$ cat src/rtl/adc_gpio_bridge_if.sv
// SoC GPIO command/response pair plus the ADC128S022-style SPI pins.
// The bridge owns the slave side; the SoC/board side drives the master side.
interface adc_gpio_bridge_if;
    logic [9:0] gpio_cmd;
    logic [9:0] gpio_rsp;
    logic       adc_cs_n;
    logic       adc_sclk;
    logic       adc_din;
    logic       adc_dout;

    modport slave (
        input  gpio_cmd,
        input  adc_dout,
        output gpio_rsp,
        output adc_cs_n,
        output adc_sclk,
        output adc_din
    );

    modport master (
        output gpio_cmd,
        output adc_dout,
        input  gpio_rsp,
        input  adc_cs_n,
        input  adc_sclk,
        input  adc_din
    );
endinterface

$ cat src/rtl/adc_gpio_bridge.sv
// GPIO-commanded ADC128S022 SPI reader with a 4-phase req/ack handshake.
// SPI pins are registered so SCLK/CS_N never glitch.
module adc_gpio_bridge #(
    parameter int unsigned CLK_DIV    = 25,
    parameter bit          DUAL_FRAME = 1'b1
) (
    input  logic             clk_clk,
    input  logic             reset_reset,
    adc_gpio_bridge_if.slave bus
);

    typedef enum logic [2:0] {
        IDLE, CS_SETUP, SHIFT, CS_HOLD, DONE, WAIT_REL
    } state_t;

    localparam logic [7:0] HALF_LAST = 8'(CLK_DIV - 1);

    state_t      state, state_n;
    logic [7:0]  hcnt, hcnt_n;
    logic [3:0]  bcnt, bcnt_n;
    logic        hi, hi_n;
    logic        second, second_n;
    logic [2:0]  chan, chan_n;
    logic [11:0] rx, rx_n;
    logic [11:0] result, result_n;
    logic        ack, ack_n;
    logic        busy, busy_n;
    logic        cs_n, cs_n_n;
    logic        sclk, sclk_n;
    logic        din, din_n;

    logic        req;
    logic        half_end;
    logic [15:0] frame;
    logic [3:0]  bit_nx;
    logic        din_nx;
    logic [7:0]  data;
    logic        unused_cmd;

    assign req        = bus.gpio_cmd[9];
    assign half_end   = (hcnt == HALF_LAST);
    assign frame      = {2'b00, chan, 11'b0};
    assign bit_nx     = bcnt + 4'd1;
    assign din_nx     = frame[4'd15 - bit_nx];
    assign unused_cmd = ^bus.gpio_cmd[7:3];

    always_comb begin
        state_n  = state;
        hcnt_n   = hcnt;
        bcnt_n   = bcnt;
        hi_n     = hi;
        second_n = second;
        chan_n   = chan;
        rx_n     = rx;
        result_n = result;
        ack_n    = ack;
        busy_n   = busy;
        cs_n_n   = 1'b1;
        sclk_n   = 1'b1;
        din_n    = din;
        unique case (state)
            IDLE: begin
                din_n = 1'b0;
                // Request is latched first; the frame starts one edge later.
                if (busy) begin
                    state_n = CS_SETUP;
                    hcnt_n  = 8'd0;
                    cs_n_n  = 1'b0;
                    din_n   = frame[15];
                end else if (req) begin
                    busy_n = 1'b1;
                    chan_n = bus.gpio_cmd[2:0];
                end
            end
            CS_SETUP: begin
                cs_n_n = 1'b0;
                if (half_end) begin
                    state_n = SHIFT;
                    hcnt_n  = 8'd0;
                    bcnt_n  = 4'd0;
                    hi_n    = 1'b0;
                    sclk_n  = 1'b0;
                end else begin
                    hcnt_n = hcnt + 8'd1;
                end
            end
            SHIFT: begin
                cs_n_n = 1'b0;
                sclk_n = hi;
                if (!half_end) begin
                    hcnt_n = hcnt + 8'd1;
                end else begin
                    hcnt_n = 8'd0;
                    if (!hi) begin
                        // Last cycle of the low half: SCLK rises here.
                        hi_n   = 1'b1;
                        sclk_n = 1'b1;
                        rx_n   = {rx[10:0], bus.adc_dout};
                    end else if (bcnt == 4'd15) begin
                        state_n = CS_HOLD;
                        bcnt_n  = 4'd0;
                        hi_n    = 1'b0;
                        cs_n_n  = 1'b1;
                    end else begin
                        bcnt_n = bit_nx;
                        hi_n   = 1'b0;
                        sclk_n = 1'b0;
                        din_n  = din_nx;
                    end
                end
            end
            CS_HOLD: begin
                if (half_end) begin
                    hcnt_n = 8'd0;
                    if (DUAL_FRAME && !second) begin
                        state_n  = CS_SETUP;
                        second_n = 1'b1;
                        cs_n_n   = 1'b0;
                        din_n    = frame[15];
                    end else begin
                        state_n  = DONE;
                        second_n = 1'b0;
                    end
                end else begin
                    hcnt_n = hcnt + 8'd1;
                end
            end
            DONE: begin
                din_n    = 1'b0;
                result_n = rx;
                busy_n   = 1'b0;
                if (req) begin
                    ack_n   = 1'b1;
                    state_n = WAIT_REL;
                end else begin
                    state_n = IDLE;
                end
            end
            WAIT_REL: begin
                if (!req) begin
                    ack_n   = 1'b0;
                    state_n = IDLE;
                end
            end
            default: state_n = IDLE;
        endcase
    end

    always_ff @(posedge clk_clk) begin
        if (reset_reset) begin
            state  <= IDLE;
            hcnt   <= 8'd0;
            bcnt   <= 4'd0;
            hi     <= 1'b0;
            second <= 1'b0;
            chan   <= 3'd0;
            rx     <= 12'h000;
            result <= 12'h000;
            ack    <= 1'b0;
            busy   <= 1'b0;
            cs_n   <= 1'b1;
            sclk   <= 1'b1;
            din    <= 1'b0;
        end else begin
            state  <= state_n;
            hcnt   <= hcnt_n;
            bcnt   <= bcnt_n;
            hi     <= hi_n;
            second <= second_n;
            chan   <= chan_n;
            rx     <= rx_n;
            result <= result_n;
            ack    <= ack_n;
            busy   <= busy_n;
            cs_n   <= cs_n_n;
            sclk   <= sclk_n;
            din    <= din_n;
        end
    end

    assign data = bus.gpio_cmd[8] ? {4'b0000, result[11:8]} : result[7:0];

    assign bus.gpio_rsp = {ack, busy, data};
    assign bus.adc_cs_n = cs_n;
    assign bus.adc_sclk = sclk;
    assign bus.adc_din  = din;

endmodule
$ cat src/flat_wrapper.sv
// flat-port wrapper written by rule: the top's interface ports become plain ports
module adc_gpio_bridge_flat 
#(
    parameter int unsigned CLK_DIV    = 25,
    parameter bit          DUAL_FRAME = 1'b1
)
  (clk_clk, reset_reset, bus_gpio_cmd, bus_adc_dout, bus_gpio_rsp, bus_adc_cs_n, bus_adc_sclk, bus_adc_din);
  adc_gpio_bridge_if bus_i ();
  input  logic clk_clk;
  input  logic reset_reset;
  input wire logic [$bits(bus_i.gpio_cmd)-1:0] bus_gpio_cmd;
  input wire logic [$bits(bus_i.adc_dout)-1:0] bus_adc_dout;
  output wire logic [$bits(bus_i.gpio_rsp)-1:0] bus_gpio_rsp;
  output wire logic [$bits(bus_i.adc_cs_n)-1:0] bus_adc_cs_n;
  output wire logic [$bits(bus_i.adc_sclk)-1:0] bus_adc_sclk;
  output wire logic [$bits(bus_i.adc_din)-1:0] bus_adc_din;
  assign bus_i.gpio_cmd = bus_gpio_cmd;
  assign bus_i.adc_dout = bus_adc_dout;
  assign bus_gpio_rsp = bus_i.gpio_rsp;
  assign bus_adc_cs_n = bus_i.adc_cs_n;
  assign bus_adc_sclk = bus_i.adc_sclk;
  assign bus_adc_din = bus_i.adc_din;
  adc_gpio_bridge #(.CLK_DIV(CLK_DIV), .DUAL_FRAME(DUAL_FRAME)) u_core (.clk_clk(clk_clk), .reset_reset(reset_reset), .bus(bus_i));
endmodule
$ cat config.mk
export PLATFORM = asap7
export DESIGN_NAME = adc_gpio_bridge_flat
export DESIGN_NICKNAME = d
export VERILOG_FILES = /design/src/rtl/adc_gpio_bridge_if.sv /design/src/rtl/adc_gpio_bridge.sv /design/src/flat_wrapper.sv
export SDC_FILE = /design/constraint.sdc
export NUM_CORES = 1
export LEC_CHECK = 0
export BUFFER_PORTS_ARGS = -buffer_cell BUFx2_ASAP7_75t_R
export CAP_MARGIN = 20
export CORE_ASPECT_RATIO = 1.25
export CORE_UTILIZATION = 55
export CORNER = TC
export DETAILED_ROUTE_END_ITERATION = 8
export GPL_TIMING_DRIVEN = 0
export PLACE_DENSITY = 0.84
export REMOVE_ABC_BUFFERS = 1
export SYNTH_ARGS = -nofsm -noshare
export SYNTH_HDL_FRONTEND = slang
export SYNTH_SLANG_ARGS = --single-unit
export TNS_END_PERCENT = 5
$ cat constraint.sdc
# times in ps, capacitances in fF
create_clock -name clk_clk -period 780 [get_ports clk_clk]
set_clock_uncertainty 20 [all_clocks]
set_input_delay 0 -clock clk_clk [delete_from_list [all_inputs] [get_ports clk_clk]]
set_output_delay 0 -clock clk_clk [all_outputs]
set_load 1 [all_outputs]
==> results of run 1 <==
==> metrics by stage <==
| step | hold slack (ps) | util [%] | area, sq um | setup slack, ps |
|---|---|---|---|---|
| after floorplan | -25.3 | - | 34.1 | 455 |
| after global placement | 10.9 | 59.0 | 37.5 | 416 |
| after detailed placement | 11.3 | 59.0 | 37.5 | 414 |
| after CTS | 5.81 | 63.6 | 40.4 | 409 |
| after global routing | 6.58 | 63.6 | 40.4 | 393 |
| final | 6.94 | 63.6 | 40.4 | 406 |
==> path summary, 6_finish.rpt <==
kind                                 startpoint         endpoint  slack [ps]  cells after the start
worst max register to register  u_core.state[1]     u_core.rx[0]         406                      5
worst min register to register   u_core.hcnt[2]   u_core.hcnt[2]          49                      2
worst max-delay path            u_core.state[1]     u_core.rx[0]         406                      5
worst min-delay path                reset_reset  u_core.state[2]           7                      6
==> report_power, final <==
part | switching [mW] | internal [mW] | leakage, nW | total, mW
combinational | 0.0445 | 0.0464 | 24.1 | 0.0909
clock | 0.0282 | 0.00981 | 0.787 | 0.0380
sequential | 0.0123 | 0.0930 | 10.8 | 0.105
total | 0.0851 | 0.149 | 35.7 | 0.234
==> kinds of logic (layout without fill, tap and decap cells) <==
logic type / Yosys count / in the layout / share of synthesized area, %
flip-flops: 49 / 49 / 40.1
buffers and inverters: 59 / 92 / 9.24
XOR/XNOR: 6 / 6 / 2.70
AND/OR/NAND/NOR: 92 / 92 / 23.6
AO/OA/AOI/OAI: 82 / 82 / 24.3
==> layer usage <==
layer  vias up  global-route usage, %  routed length (um)
M4          21                   1.83                  36
M5           0                   2.24                  16
M1        1050                      -                   -
M6           0                      0                   0
M3         116                   15.5                 308
M7           -                      0                   0
M2        1327                   15.3                 232
==> critical path: cells and delay by family (launching register included) <==
kind | cells | cell delay (ps)
simple gates | 2 | 141
flops | 1 | 94
buf+inv | 2 | 65
compound gates | 1 | 53
==> state kept, by name (all words and copies together), names as in the netlist <==
name / cells
u_core.result: 12
u_core.rx: 12
u_core.hcnt: 8
u_core.bcnt: 4
u_core.chan: 3
u_core.state: 3
u_core.ack: 1
u_core.bus.adc_cs_n: 1
u_core.bus.adc_din: 1
u_core.bus.adc_sclk: 1
u_core.busy: 1
u_core.hi: 1
u_core.second: 1
==> cells in the final DEF, fill, tap and decap left out, drive strengths merged, types with 2 or more instances in the layout <==
cell     instances
INV             41
AO21            33
BUF             49
AND3            12
XNOR2            2
NAND2           24
OR4              5
AOI21            2
NOR2            12
OA21             4
AND2            14
OR3             13
AND5             2
CKINVDC          2
OR2              2
AND4             5
OA211           29
XOR2             4
AO32             6
OAI21            5
DFFHQN          49
==> layout make-up <==
class | count | share of cell area [%]
clock buffers | 5 | 0.903
clock inverters | 3 | 1.91
flip-flops and latches | 49 | 35.4
multi-input cells | 180 | 44.7
inverters | 40 | 4.37
repair buffers | 44 | 7.94
well taps | 66 | 4.77
==> repair_timing <==
action,4_1_cts,5_1_grt
setup buffers,0,0
hold buffers,24,0
endpoints found under the hold margin,14,0
==> Flow_metrics.wiki, run 1 <==
{| class="wikitable"
! Metric !! Value
|-
| Critical setup path kind || flip-flop to flip-flop
|-
| Area of the mapped netlist || roughly 36 sq um
|-
| Count of buffers inserted at the top-level ports || 20
|-
| Count of yosys warnings during synthesis || 1
|-
| Post-route total power || 234 uW
|-
| Post-Layout Cell Count || about 390
|-
| Routed wire length || ~600 um
|-
| Shortest period the worst path allows || 374 ps
|-
| Number of placed I/O pins || 26
|-
| TritonCTS clock tree || done
|-
| Max Freq || ~2.7 GHz
|-
| Clock transition time at the flip-flop clock pins of the worst setup and hold paths || about 50 ps
|-
| Classification of the worst-slack hold path || primary input to flip-flop
|-
| Pins over their slew limit || 0
|-
| CP startpoint kind || flip-flop
|-
| Slowest library cell on the worst path || DFFHQNx1_ASAP7_75t_R
|-
| WP data required || around 820 ps
|-
| Initial DRT Pass Iterations || 4
|-
| Clock root buffer || BUFx2_ASAP7_75t_R
|-
| Initial detailed-routing violation count || between 80 and 90
|-
| Maximum vdd ir drop || ~1.2 mV
|-
| Final layout net count || between 300 and 400
|-
| Number of DRC violations after detailed routing || 0
|-
| Proportion of synthesized chip area in sequential cells || between 40% and 50%
|-
| Die width || roughly 9 um
|-
| GRT Residual Overflow || 0
|-
| Cell count after synthesis || between 200 and 300
|-
| Main area contributors after synthesis || DFFHQNx1_ASAP7_75t_R (40%), OA211x2_ASAP7_75t_R (9.5%), AO21x1_ASAP7_75t_R (7.6%), NAND2x1_ASAP7_75t_R (5.9%), INVx1_ASAP7_75t_R (4.8%)
|-
| Storage cell area || 14.3 sq um
|-
| DIE HEIGHT || around 11 um
|-
| Most common cell in the netlist || DFFHQNx1_ASAP7_75t_R
|-
| Fraction of layout cells with a size suffix above 1 || 34.6%
|-
| Antenna Diode Count || 0
|-
| Number of max-cap violations || 0
|-
| Post-route setup TNS || 0 ps
|-
| Via density || between 6 and 7
|-
| Via count || approximately 2.5k
|-
| Number of distinct library cell variants in the gate-level netlist after synthesis || 30
|-
| Area share of the leading cell type in the synthesized netlist || 40.1%
|-
| Primary FF master, synth || DFFHQNx1_ASAP7_75t_R
|-
| Top cells by instance count after synthesis || DFFHQNx1_ASAP7_75t_R (49), INVx1_ASAP7_75t_R (39), AO21x1_ASAP7_75t_R (31), OA211x2_ASAP7_75t_R (29), NAND2x1_ASAP7_75t_R (24)
|-
| Maximum count of clock buffers along a single path || 2
|-
| Global-route wire length before repair || just under 1000 um
|-
| H-tree levels || 2
|-
| Maximum fanout encountered on the critical timing path || 14
|-
| RSZ-0062 raised after global routing || no
|-
| Post-route clock period utilization || between 40% and 50%
|-
| Mean area per synthesized cell || roughly 0.12 sq um
|-
| Number of core rows || 33
|-
| Power per Cell Area || ~5800 mW/mm^2
|-
| Number of hold-slack violations in the final timing report || 0
|-
| Initial standard-cell utilization of the core || a little under three fifths
|-
| Leakage power summed over all cells || around 36 nW
|-
| Kind of end point of the critical path || flip-flop
|-
| Global Route Usage Sum || approximately 7%
|-
| Slew at the pin closest to its max-slew limit || 237 ps
|-
| DP HPWL || ~400 um
|-
| Routed length per instance || between 1.5 and 2 um
|-
| Final setup violation count || 0
|-
| TritonCTS Sinks || 49
|-
| Core area || between 60 and 70 sq um
|-
| Data arrival time at the worst-slack endpoint || 418 ps
|-
| Cells along the critical path || INVx1 -> AND4x1 -> NAND2x1 -> OA211x2 -> BUFx2
|-
| Area of the die || about 100 sq um
|-
| Cts bufs inserted || 5
|-
| Register bit count reported by yosys || 49
|-
| Multi-input combinational cell area || 18.1 sq um
|-
| Global placer's final weighted congestion || 0.528
|-
| Remaining antenna violation count after routing || 0
|-
| Result of the run || complete, no violations
|-
| Relative slew slack || 26.0%
|-
| Pin count of the biggest net entering global routing || 44
|-
| Placed Instances || between 300 and 400
|-
| Post-synth ARST share || 0%
|-
| Highest cell delay on the worst timing path || 94 ps
|-
| Via count of the first global-routing pass || between 2k and 2.5k
|-
| Clock insertion delay at the later pin of the skew report || 62 ps
|-
| Post-synthesis cell type with the largest combined area || DFFHQNx1_ASAP7_75t_R
|-
| Number of fill cells || ~350
|-
| Area growth from synthesis to layout || 13.3%
|-
| Number of instances resized during post-cts repair || 0
|}
(Power assumes the default switching activity.)
==> run 2, diff against run 1 <==
- ABC_AREA: unset -> 1
- clock period: 780 -> 370 ps (I/O delays scaled with it)
==> run 2 against run 1 <==
Worst hold slack better by 5.8 ps. Global-route usage is 0.15 points higher. Synthesized cell count is 8.3% higher. Register-to-register slack worse by 360 ps. Final cell count is 6.7% higher. Setup slack worse by 360 ps. Clock power grew to 2.7 times the previous value. Non-clock buffer count is 3 lower. Highest routed layer unchanged.
==> Flow_metrics.wiki, run 2 <==
{| class="wikitable"
! Metric !! Value
|-
| Result of the run || complete, no violations (unchanged)
|-
| Area share of fa/ha/maj cells after synthesis || 0% (unchanged)
|-
| WP data required || 403 ps (was 823 ps)
|-
| Final setup violation count || 0 (unchanged)
|-
| Post-route total power || 448 uW (was 234 uW)
|-
| Post-route clock period utilization || 87.7% (was 48.0%)
|-
| Area of the mapped netlist || 39.3 sq um (was 35.6 sq um)
|-
| Relative slew slack || 62.5% (was 26.0%)
|-
| Top cells by instance count after synthesis || DFFHQNx1_ASAP7_75t_R (49), AOI21x1_ASAP7_75t_R (40), AO21x1_ASAP7_75t_R (38), INVx1_ASAP7_75t_R (36), NOR2x1_ASAP7_75t_R (34) (was DFFHQNx1_ASAP7_75t_R (49), INVx1_ASAP7_75t_R (39), AO21x1_ASAP7_75t_R (31), OA211x2_ASAP7_75t_R (29), NAND2x1_ASAP7_75t_R (24))
|-
| Initial DRT Pass Iterations || 4 (unchanged)
|-
| Pins over their slew limit || 0 (unchanged)
|-
| Critical setup path kind || flip-flop to flip-flop (unchanged)
|-
| Die width || 9.56 um (was 9.20 um)
|-
| Count of yosys warnings during synthesis || 1 (unchanged)
|-
| TritonCTS clock tree || done (unchanged)
|-
| Area growth from synthesis to layout || 11.8% (was 13.3%)
|-
| Most common cell in the netlist || DFFHQNx1_ASAP7_75t_R (unchanged)
|-
| Final instance area || 43.9 sq um (was 40.4 sq um)
|-
| Routed length per instance || 1.47 um (was 1.53 um)
|-
| Cell count after synthesis || 312 (was 288)
|-
| M2 usage || 15.8% (was 15.3%)
|-
| Classification of the worst-slack hold path || primary input to flip-flop (unchanged)
|-
| Placed Instances || 384 (was 355)
|-
| Final layout net count || 357 (was 333)
|-
| Via count of the first global-routing pass || 2,501 (was 2,272)
|-
| Global routing's busiest layer || M2 (was M3)
|-
| Final hold slack || 12.8 ps (was 6.94 ps)
|-
| Initial detailed-routing violation count || 42 (was 81)
|-
| RSZ-0062 raised after global routing || no (unchanged)
|-
| Placed cell area || 41.4 sq um (was 37.5 sq um)
|-
| Number of fill cells || 358 (was 345)
|-
| Number of distinct library cell variants in the gate-level netlist after synthesis || 30 (unchanged)
|-
| Clock transition time at the flip-flop clock pins of the worst setup and hold paths || 50 ps (about the same)
|-
| Max Freq || 3.08 GHz (was 2.67 GHz)
|-
| Primary FF master, synth || DFFHQNx1_ASAP7_75t_R (unchanged)
|-
| Count of buffers inserted at the top-level ports || 20 (unchanged)
|-
| Number of DRC violations after detailed routing || 0 (unchanged)
|-
| Maximum vdd ir drop || 3.19 mV (was 1.19 mV)
|-
| Antenna Diode Count || 0 (unchanged)
|-
| GR Util M4 || 1.95% (was 1.83%)
|-
| Slowest library cell on the worst path || DFFHQNx1_ASAP7_75t_R (unchanged)
|-
| Number of placed I/O pins || 26 (unchanged)
|-
| Pin count of the biggest net entering global routing || 33 (was 44)
|-
| Commonest non-fill, non-tap cell in the layout || DFFHQNx1_ASAP7_75t_R
|-
| Maximum count of clock buffers along a single path || 2 (unchanged)
|-
| Global placer's final weighted congestion || 0.534 (was 0.528)
|-
| Post-synth ARST share || 0% (unchanged)
|-
| Kind of end point of the critical path || flip-flop (unchanged)
|-
| H-tree levels || 2 (unchanged)
|-
| Initial standard-cell utilization of the core || 57.0% (was 56.1%)
|-
| Via count || 2,591 (was 2,514)
|-
| Global Route Usage Sum || 7.35% (was 7.20%)
|-
| Global-route M3 utilization || 15.5% (about the same)
|-
| Cts bufs inserted || 5 (unchanged)
|-
| Cells along the critical path || NAND2x2 -> NOR2x1 -> INVx2 -> AND3x1 (was INVx1 -> AND4x1 -> NAND2x1 -> OA211x2 -> BUFx2)
|-
| Core area || 68.9 sq um (was 63.5 sq um)
|-
| Post-Layout Cell Count || 413 (was 387)
|-
| Maximum fanout encountered on the critical timing path || 16 (was 14)
|-
| Number of max-cap violations || 0 (unchanged)
|-
| Buffers plus inverters on the worst setup path || 1 (was 2)
|-
| Shortest period the worst path allows || 324 ps (was 374 ps)
|-
| Post-synthesis cell type with the largest combined area || DFFHQNx1_ASAP7_75t_R (unchanged)
|-
| Fraction of layout cells with a size suffix above 1 || 24.6% (was 34.6%)
|-
| Number of core rows || 34 (was 33)
|-
| Clock root buffer || BUFx2_ASAP7_75t_R (unchanged)
|-
| DIE HEIGHT || 11.5 um (was 11 um)
|-
| DP HPWL || 443 um (was 396 um)
|-
| Area of the die || 109 sq um (was 101 sq um)
|-
| Mean area per synthesized cell || 0.126 sq um (was 0.124 sq um)
|-
| Post-route setup TNS || 0 ps (unchanged)
|-
| Area share of the leading cell type in the synthesized netlist || 36.4% (was 40.1%)
|-
| Leakage power summed over all cells || 38.0 nW (was 35.7 nW)
|-
| Routed wire length || 608 um (was 592 um)
|-
| XOR/XNOR Fraction of Synth Area || 1.22% (was 2.70%)
|-
| Simple-gate portion of the synthesized area || 27.1% (was 23.6%)
|-
| Slew at the pin closest to its max-slew limit || 120 ps (was 237 ps)
|-
| Via density || 6.27 (was 6.50)
|-
| CP top delay family || simple AND/OR/NAND/NOR gates (unchanged)
|-
| Clock insertion delay at the later pin of the skew report || 60 ps (was 62 ps)
|-
| CP startpoint kind || flip-flop (unchanged)
|-
| Proportion of synthesized chip area in sequential cells || 36.4% (was 40.1%)
|-
| Register bit count reported by yosys || 49 (unchanged)
|-
| Largest regs || u_core.result x12, u_core.rx x12, u_core.hcnt x8 (unchanged)
|-
| TritonCTS Sinks || 49 (unchanged)
|-
| GRT Residual Overflow || 0 (unchanged)
|-
| Global-route wire length before repair || 1070 um (was 973 um)
|-
| Fraction of the mapped netlist area in compound gates || 27.0% (was 24.3%)
|-
| Power per Cell Area || 10,200 mW/mm^2 (was 5800 mW/mm^2)
|-
| Remaining antenna violation count after routing || 0 (unchanged)
|-
| Data arrival time at the worst-slack endpoint || 357 ps (was 418 ps)
|-
| Number of hold-slack violations in the final timing report || 0 (unchanged)
|-
| Setup fix buffers added after clock tree synthesis || 0 (unchanged)
|-
| Main combinational cell family by area after synthesis || simple AND/OR/NAND/NOR gates (was compound AO/OA/AOI/OAI gates)
|-
| Highest cell delay on the worst timing path || 90 ps (was 94 ps)
|-
| Main area contributors after synthesis || DFFHQNx1_ASAP7_75t_R (36%), AOI21x1_ASAP7_75t_R (12%), AO21x1_ASAP7_75t_R (8.5%), NOR2x1_ASAP7_75t_R (7.6%), NAND2x1_ASAP7_75t_R (6.0%) (was DFFHQNx1_ASAP7_75t_R (40%), OA211x2_ASAP7_75t_R (9.5%), AO21x1_ASAP7_75t_R (7.6%), NAND2x1_ASAP7_75t_R (5.9%), INVx1_ASAP7_75t_R (4.8%))
|-
| Most used cells in the layout excluding fill and tap cells || DFFHQNx1_ASAP7_75t_R (49), BUFx2_ASAP7_75t_R (46), AOI21x1_ASAP7_75t_R (40) (was BUFx2_ASAP7_75t_R (49), DFFHQNx1_ASAP7_75t_R (49), INVx1_ASAP7_75t_R (39))
|}
## run 2: changes by cell type in the layout (fill, tap and decap cells not counted), sizes merged, moves of 7 or more
cell / before / now
OA211: 29 / 7
AOI21: 2 / 40
AND2: 14 / 7
NAND3: 1 / 11
NOR2: 12 / 37
OR3: 13 / 5
NAND2: 24 / 31
## run 2: where the power goes
| part | leakage (nW) | switching, mW | internal (mW) |
|---|---|---|---|
| logic | 25.9 | 0.0986 | 0.0596 |
| registers | 10.8 | 0.0137 | 0.175 |
| clock network | 1.36 | 0.0571 | 0.0446 |
| total | 38.0 | 0.169 | 0.279 |
## run 2: metrics by stage
stage | worst slack (ps) | util [%]
floorplan | 49.9 | -
global placement | 10.3 | 60.0
detailed placement | 12.1 | 60.0
CTS | 9.72 | 63.8
global route | 29.4 | 63.8
finish | 45.6 | 63.8
## run 2: cell families after synthesis
family          Yosys count
simple gates            103
flops                    49
xor+xnor                  3
buf+inv                  57
compound gates          100
## run 2: worst paths after layout
check	from	endpoint	slack, ps	cells after the start
hold reg to reg	u_core.rx[7]	u_core.rx[8]	27	1
hold / removal	bus_adc_dout	u_core.rx[0]	13	6
setup reg to reg	u_core.state[0]	u_core.busy	46	4
setup / recovery	u_core.state[0]	u_core.busy	46	4
## run 2: repair_timing
action                                 CTS  global route
resized for setup                        0             1
endpoints found under the hold margin   38             0
setup endpoints to repair                0             1
hold buffers                            21             0
## run 2: layer usage
metal	vias up	wire length (um)
M7	-	0
M2	1390	229
M4	23	36
M3	96	323
M6	0	0
M5	0	18
M1	1082	-
## run 2: area by class of cell
| type | count | area, sq um | share of cell area, % |
|---|---|---|---|
| flip-flops and latches | 49 | 14.3 | 32.5 |
| clock buffers | 6 | 0.802 | 1.82 |
| repair buffers | 41 | 2.99 | 6.80 |
| inverters | 41 | 1.94 | 4.41 |
| multi-input cells | 206 | 21.7 | 49.4 |
| clock inverters | 2 | 0.233 | 0.531 |
| well taps | 68 | 1.98 | 4.51 |
## run 2: worst register-to-register path, stage delays in order (launching register included)
cell and delay, ps:
DFFHQNx1_ASAP7_75t_R 90, NAND2x2_ASAP7_75t_R 44, NOR2x1_ASAP7_75t_R 59, INVx2_ASAP7_75t_R 64, AND3x1_ASAP7_75t_R 39
==> run 3, diff against run 2 <==
- GPL_TIMING_DRIVEN: 0 -> unset
- PLACE_DENSITY: 0.84 -> 0.87
==> run 3 against run 2 <==
The run now ends with hold timing unresolved. Clock-buffer cell count unchanged. Register-to-register slack better by 6 ps. Sequential power about the same. Via count down 1.6%. Fmax up 1.9%. Power up 0.20%. Clock power about the same. First-iteration DRC count unchanged. Combinational power about the same.
==> Flow_metrics.wiki, run 3 (synthesis gave the netlist of run 2 again) <==
{| class="wikitable"
! Metric !! Value
|-
| Maximum vdd ir drop || 3.19 mV (about the same)
|-
| Number of DRC violations after detailed routing || 0 (unchanged)
|-
| Number of placed I/O pins || 26 (unchanged)
|-
| Number of max-cap violations || 0 (unchanged)
|-
| Clock transition time at the flip-flop clock pins of the worst setup and hold paths || 49 ps (was 50 ps)
|-
| Final setup violation count || 0 (unchanged)
|-
| Area growth from synthesis to layout || 12.4% (was 11.8%)
|-
| Area of the die || 109 sq um (unchanged)
|-
| TritonCTS clock tree || done (unchanged)
|-
| Failing checks || hold timing
|-
| Number of core rows || 34 (unchanged)
|-
| Data arrival time at the worst-slack endpoint || 342 ps (was 357 ps)
|-
| Routed wire length || 613 um (was 608 um)
|-
| Global placer's final weighted congestion || 0.519 (was 0.534)
|-
| Final worst slack || 51.5 ps (was 45.6 ps)
|-
| Most used cells in the layout excluding fill and tap cells || DFFHQNx1_ASAP7_75t_R (49), BUFx2_ASAP7_75t_R (44), AOI21x1_ASAP7_75t_R (40) (was DFFHQNx1_ASAP7_75t_R (49), BUFx2_ASAP7_75t_R (46), AOI21x1_ASAP7_75t_R (40))
|-
| Clock insertion delay at the later pin of the skew report || 60 ps (about the same)
|-
| DP HPWL || 461 um (was 443 um)
|-
| Relative slew slack || 64.9% (was 62.5%)
|-
| Leakage power summed over all cells || 38.1 nW (was 38.0 nW)
|-
| Setup fix buffers added after clock tree synthesis || 0 (unchanged)
|-
| Largest regs || u_core.result x12, u_core.rx x12, u_core.hcnt x8 (unchanged)
|-
| GRT Residual Overflow || 0 (unchanged)
|-
| Via density || 6.17 (was 6.27)
|-
| RSZ-0062 raised after global routing || no (unchanged)
|-
| Critical setup path kind || flip-flop to flip-flop (unchanged)
|-
| Worst-case setup slack after placement || 61.5 ps (was 12.1 ps)
|-
| Shortest period the worst path allows || 318 ps (was 324 ps)
|-
| Result of the run || complete, but fails checks (was complete, no violations)
|-
| Pins over their slew limit || 0 (unchanged)
|-
| DIE HEIGHT || 11.5 um (unchanged)
|-
| Initial DRT Pass Iterations || 4 (unchanged)
|-
| Routed length per instance || 1.48 um (was 1.47 um)
|-
| Maximum count of clock buffers along a single path || 2 (unchanged)
|-
| Post-route total power || 449 uW (was 448 uW)
|-
| Commonest non-fill, non-tap cell in the layout || DFFHQNx1_ASAP7_75t_R (unchanged)
|-
| Classification of the worst-slack hold path || primary input to flip-flop (unchanged)
|-
| Final hold slack || -0.243 ps (was 12.8 ps)
|-
| TritonCTS Sinks || 49 (unchanged)
|-
| Pin count of the biggest net entering global routing || 36 (was 33)
|-
| Die width || 9.56 um (unchanged)
|-
| Power per Cell Area || 10,200 mW/mm^2 (about the same)
|-
| Initial standard-cell utilization of the core || 57.0% (unchanged)
|-
| Initial detailed-routing violation count || 42 (unchanged)
|-
| Cts bufs inserted || 5 (unchanged)
|-
| Maximum fanout encountered on the critical timing path || 15 (was 16)
|-
| Remaining antenna violation count after routing || 0 (unchanged)
|-
| Clock root buffer || BUFx2_ASAP7_75t_R (unchanged)
|-
| Fraction of layout cells with a size suffix above 1 || 24.3% (was 24.6%)
|-
| Post-route clock period utilization || 86.1% (was 87.7%)
|-
| Count of buffers inserted at the top-level ports || 20 (unchanged)
|-
| Kind of end point of the critical path || flip-flop (unchanged)
|-
| Via count || 2,549 (was 2,591)
|-
| Slew at the pin closest to its max-slew limit || 112 ps (was 120 ps)
|-
| Final layout net count || 357 (unchanged)
|-
| Via count of the first global-routing pass || 2,530 (was 2,501)
|-
| Global Route Usage Sum || 7.26% (was 7.35%)
|-
| Number of hold-slack violations in the final timing report || 1 (was 0)
|-
| WP data required || 393 ps (was 403 ps)
|-
| H-tree levels || 2 (unchanged)
|-
| CP startpoint kind || flip-flop (unchanged)
|-
| Final Core Density || 64.1% (was 63.8%)
|-
| Core area || 68.9 sq um (unchanged)
|-
| Global-route wire length before repair || 1050 um (was 1070 um)
|-
| Post-route setup TNS || 0 ps (unchanged)
|-
| Antenna Diode Count || 0 (unchanged)
|-
| Max Freq || 3.14 GHz (was 3.08 GHz)
|}
run 3: cell type report:
type | instances | area [sq um]
clock buffer | 6 | 0.802
clock inverter | 2 | 0.423
fill | 338 | 24.8
inverter | 41 | 1.92
multi-input combinational | 206 | 21.7
sequential | 49 | 14.3
tap | 68 | 1.98
timing repair buffer | 41 | 3.02
run 3: metrics by stage:
stage,instances,instance area [sq um]
finish,413,44.1
global route,413,44.1
CTS,413,44.1
detailed placement,386,41.5
global placement,386,41.5
floorplan,296,37.9
run 3: critical path, stage by stage, from the launching register on:
cell	delay (ps)
DFFHQNx1_ASAP7_75t_R	94
INVx6_ASAP7_75t_R	23
NAND3x2_ASAP7_75t_R	35
NOR2x2_ASAP7_75t_R	25
NAND2x2_ASAP7_75t_R	37
INVx2_ASAP7_75t_R	44
AOI21x1_ASAP7_75t_R	20
run 3: report_power, final:
group,total (mW),internal (mW),switching [mW]
clock,0.101,0.0446,0.0566
combinational,0.159,0.0595,0.0997
sequential,0.189,0.175,0.0140
total,0.449,0.279,0.170
run 3: final timing paths:
check	startpoint	end	slack [ps]	cells past startpoint
setup / recovery	u_core.state[1]	u_core.rx[6]	52	6
setup reg to reg	u_core.state[1]	u_core.rx[6]	52	6
hold / removal	reset_reset	u_core.bcnt[3]	-0.2	6
hold reg to reg	u_core.rx[9]	u_core.rx[10]	28	1
run 3: repair_timing:
item                                   in CTS  in global routing
hold buffers                               19                  0
setup endpoints to repair                   0                  0
gates resized for setup                     0                  0
endpoints found under the hold margin      43                  0
run 3: layer usage:
metal | routed length (um) | track usage [%]
M4 | 36 | 1.64
M3 | 337 | 16.5
M2 | 222 | 14.4
M6 | 0 | 0
M5 | 16 | 2.08
M7 | 0 | 0
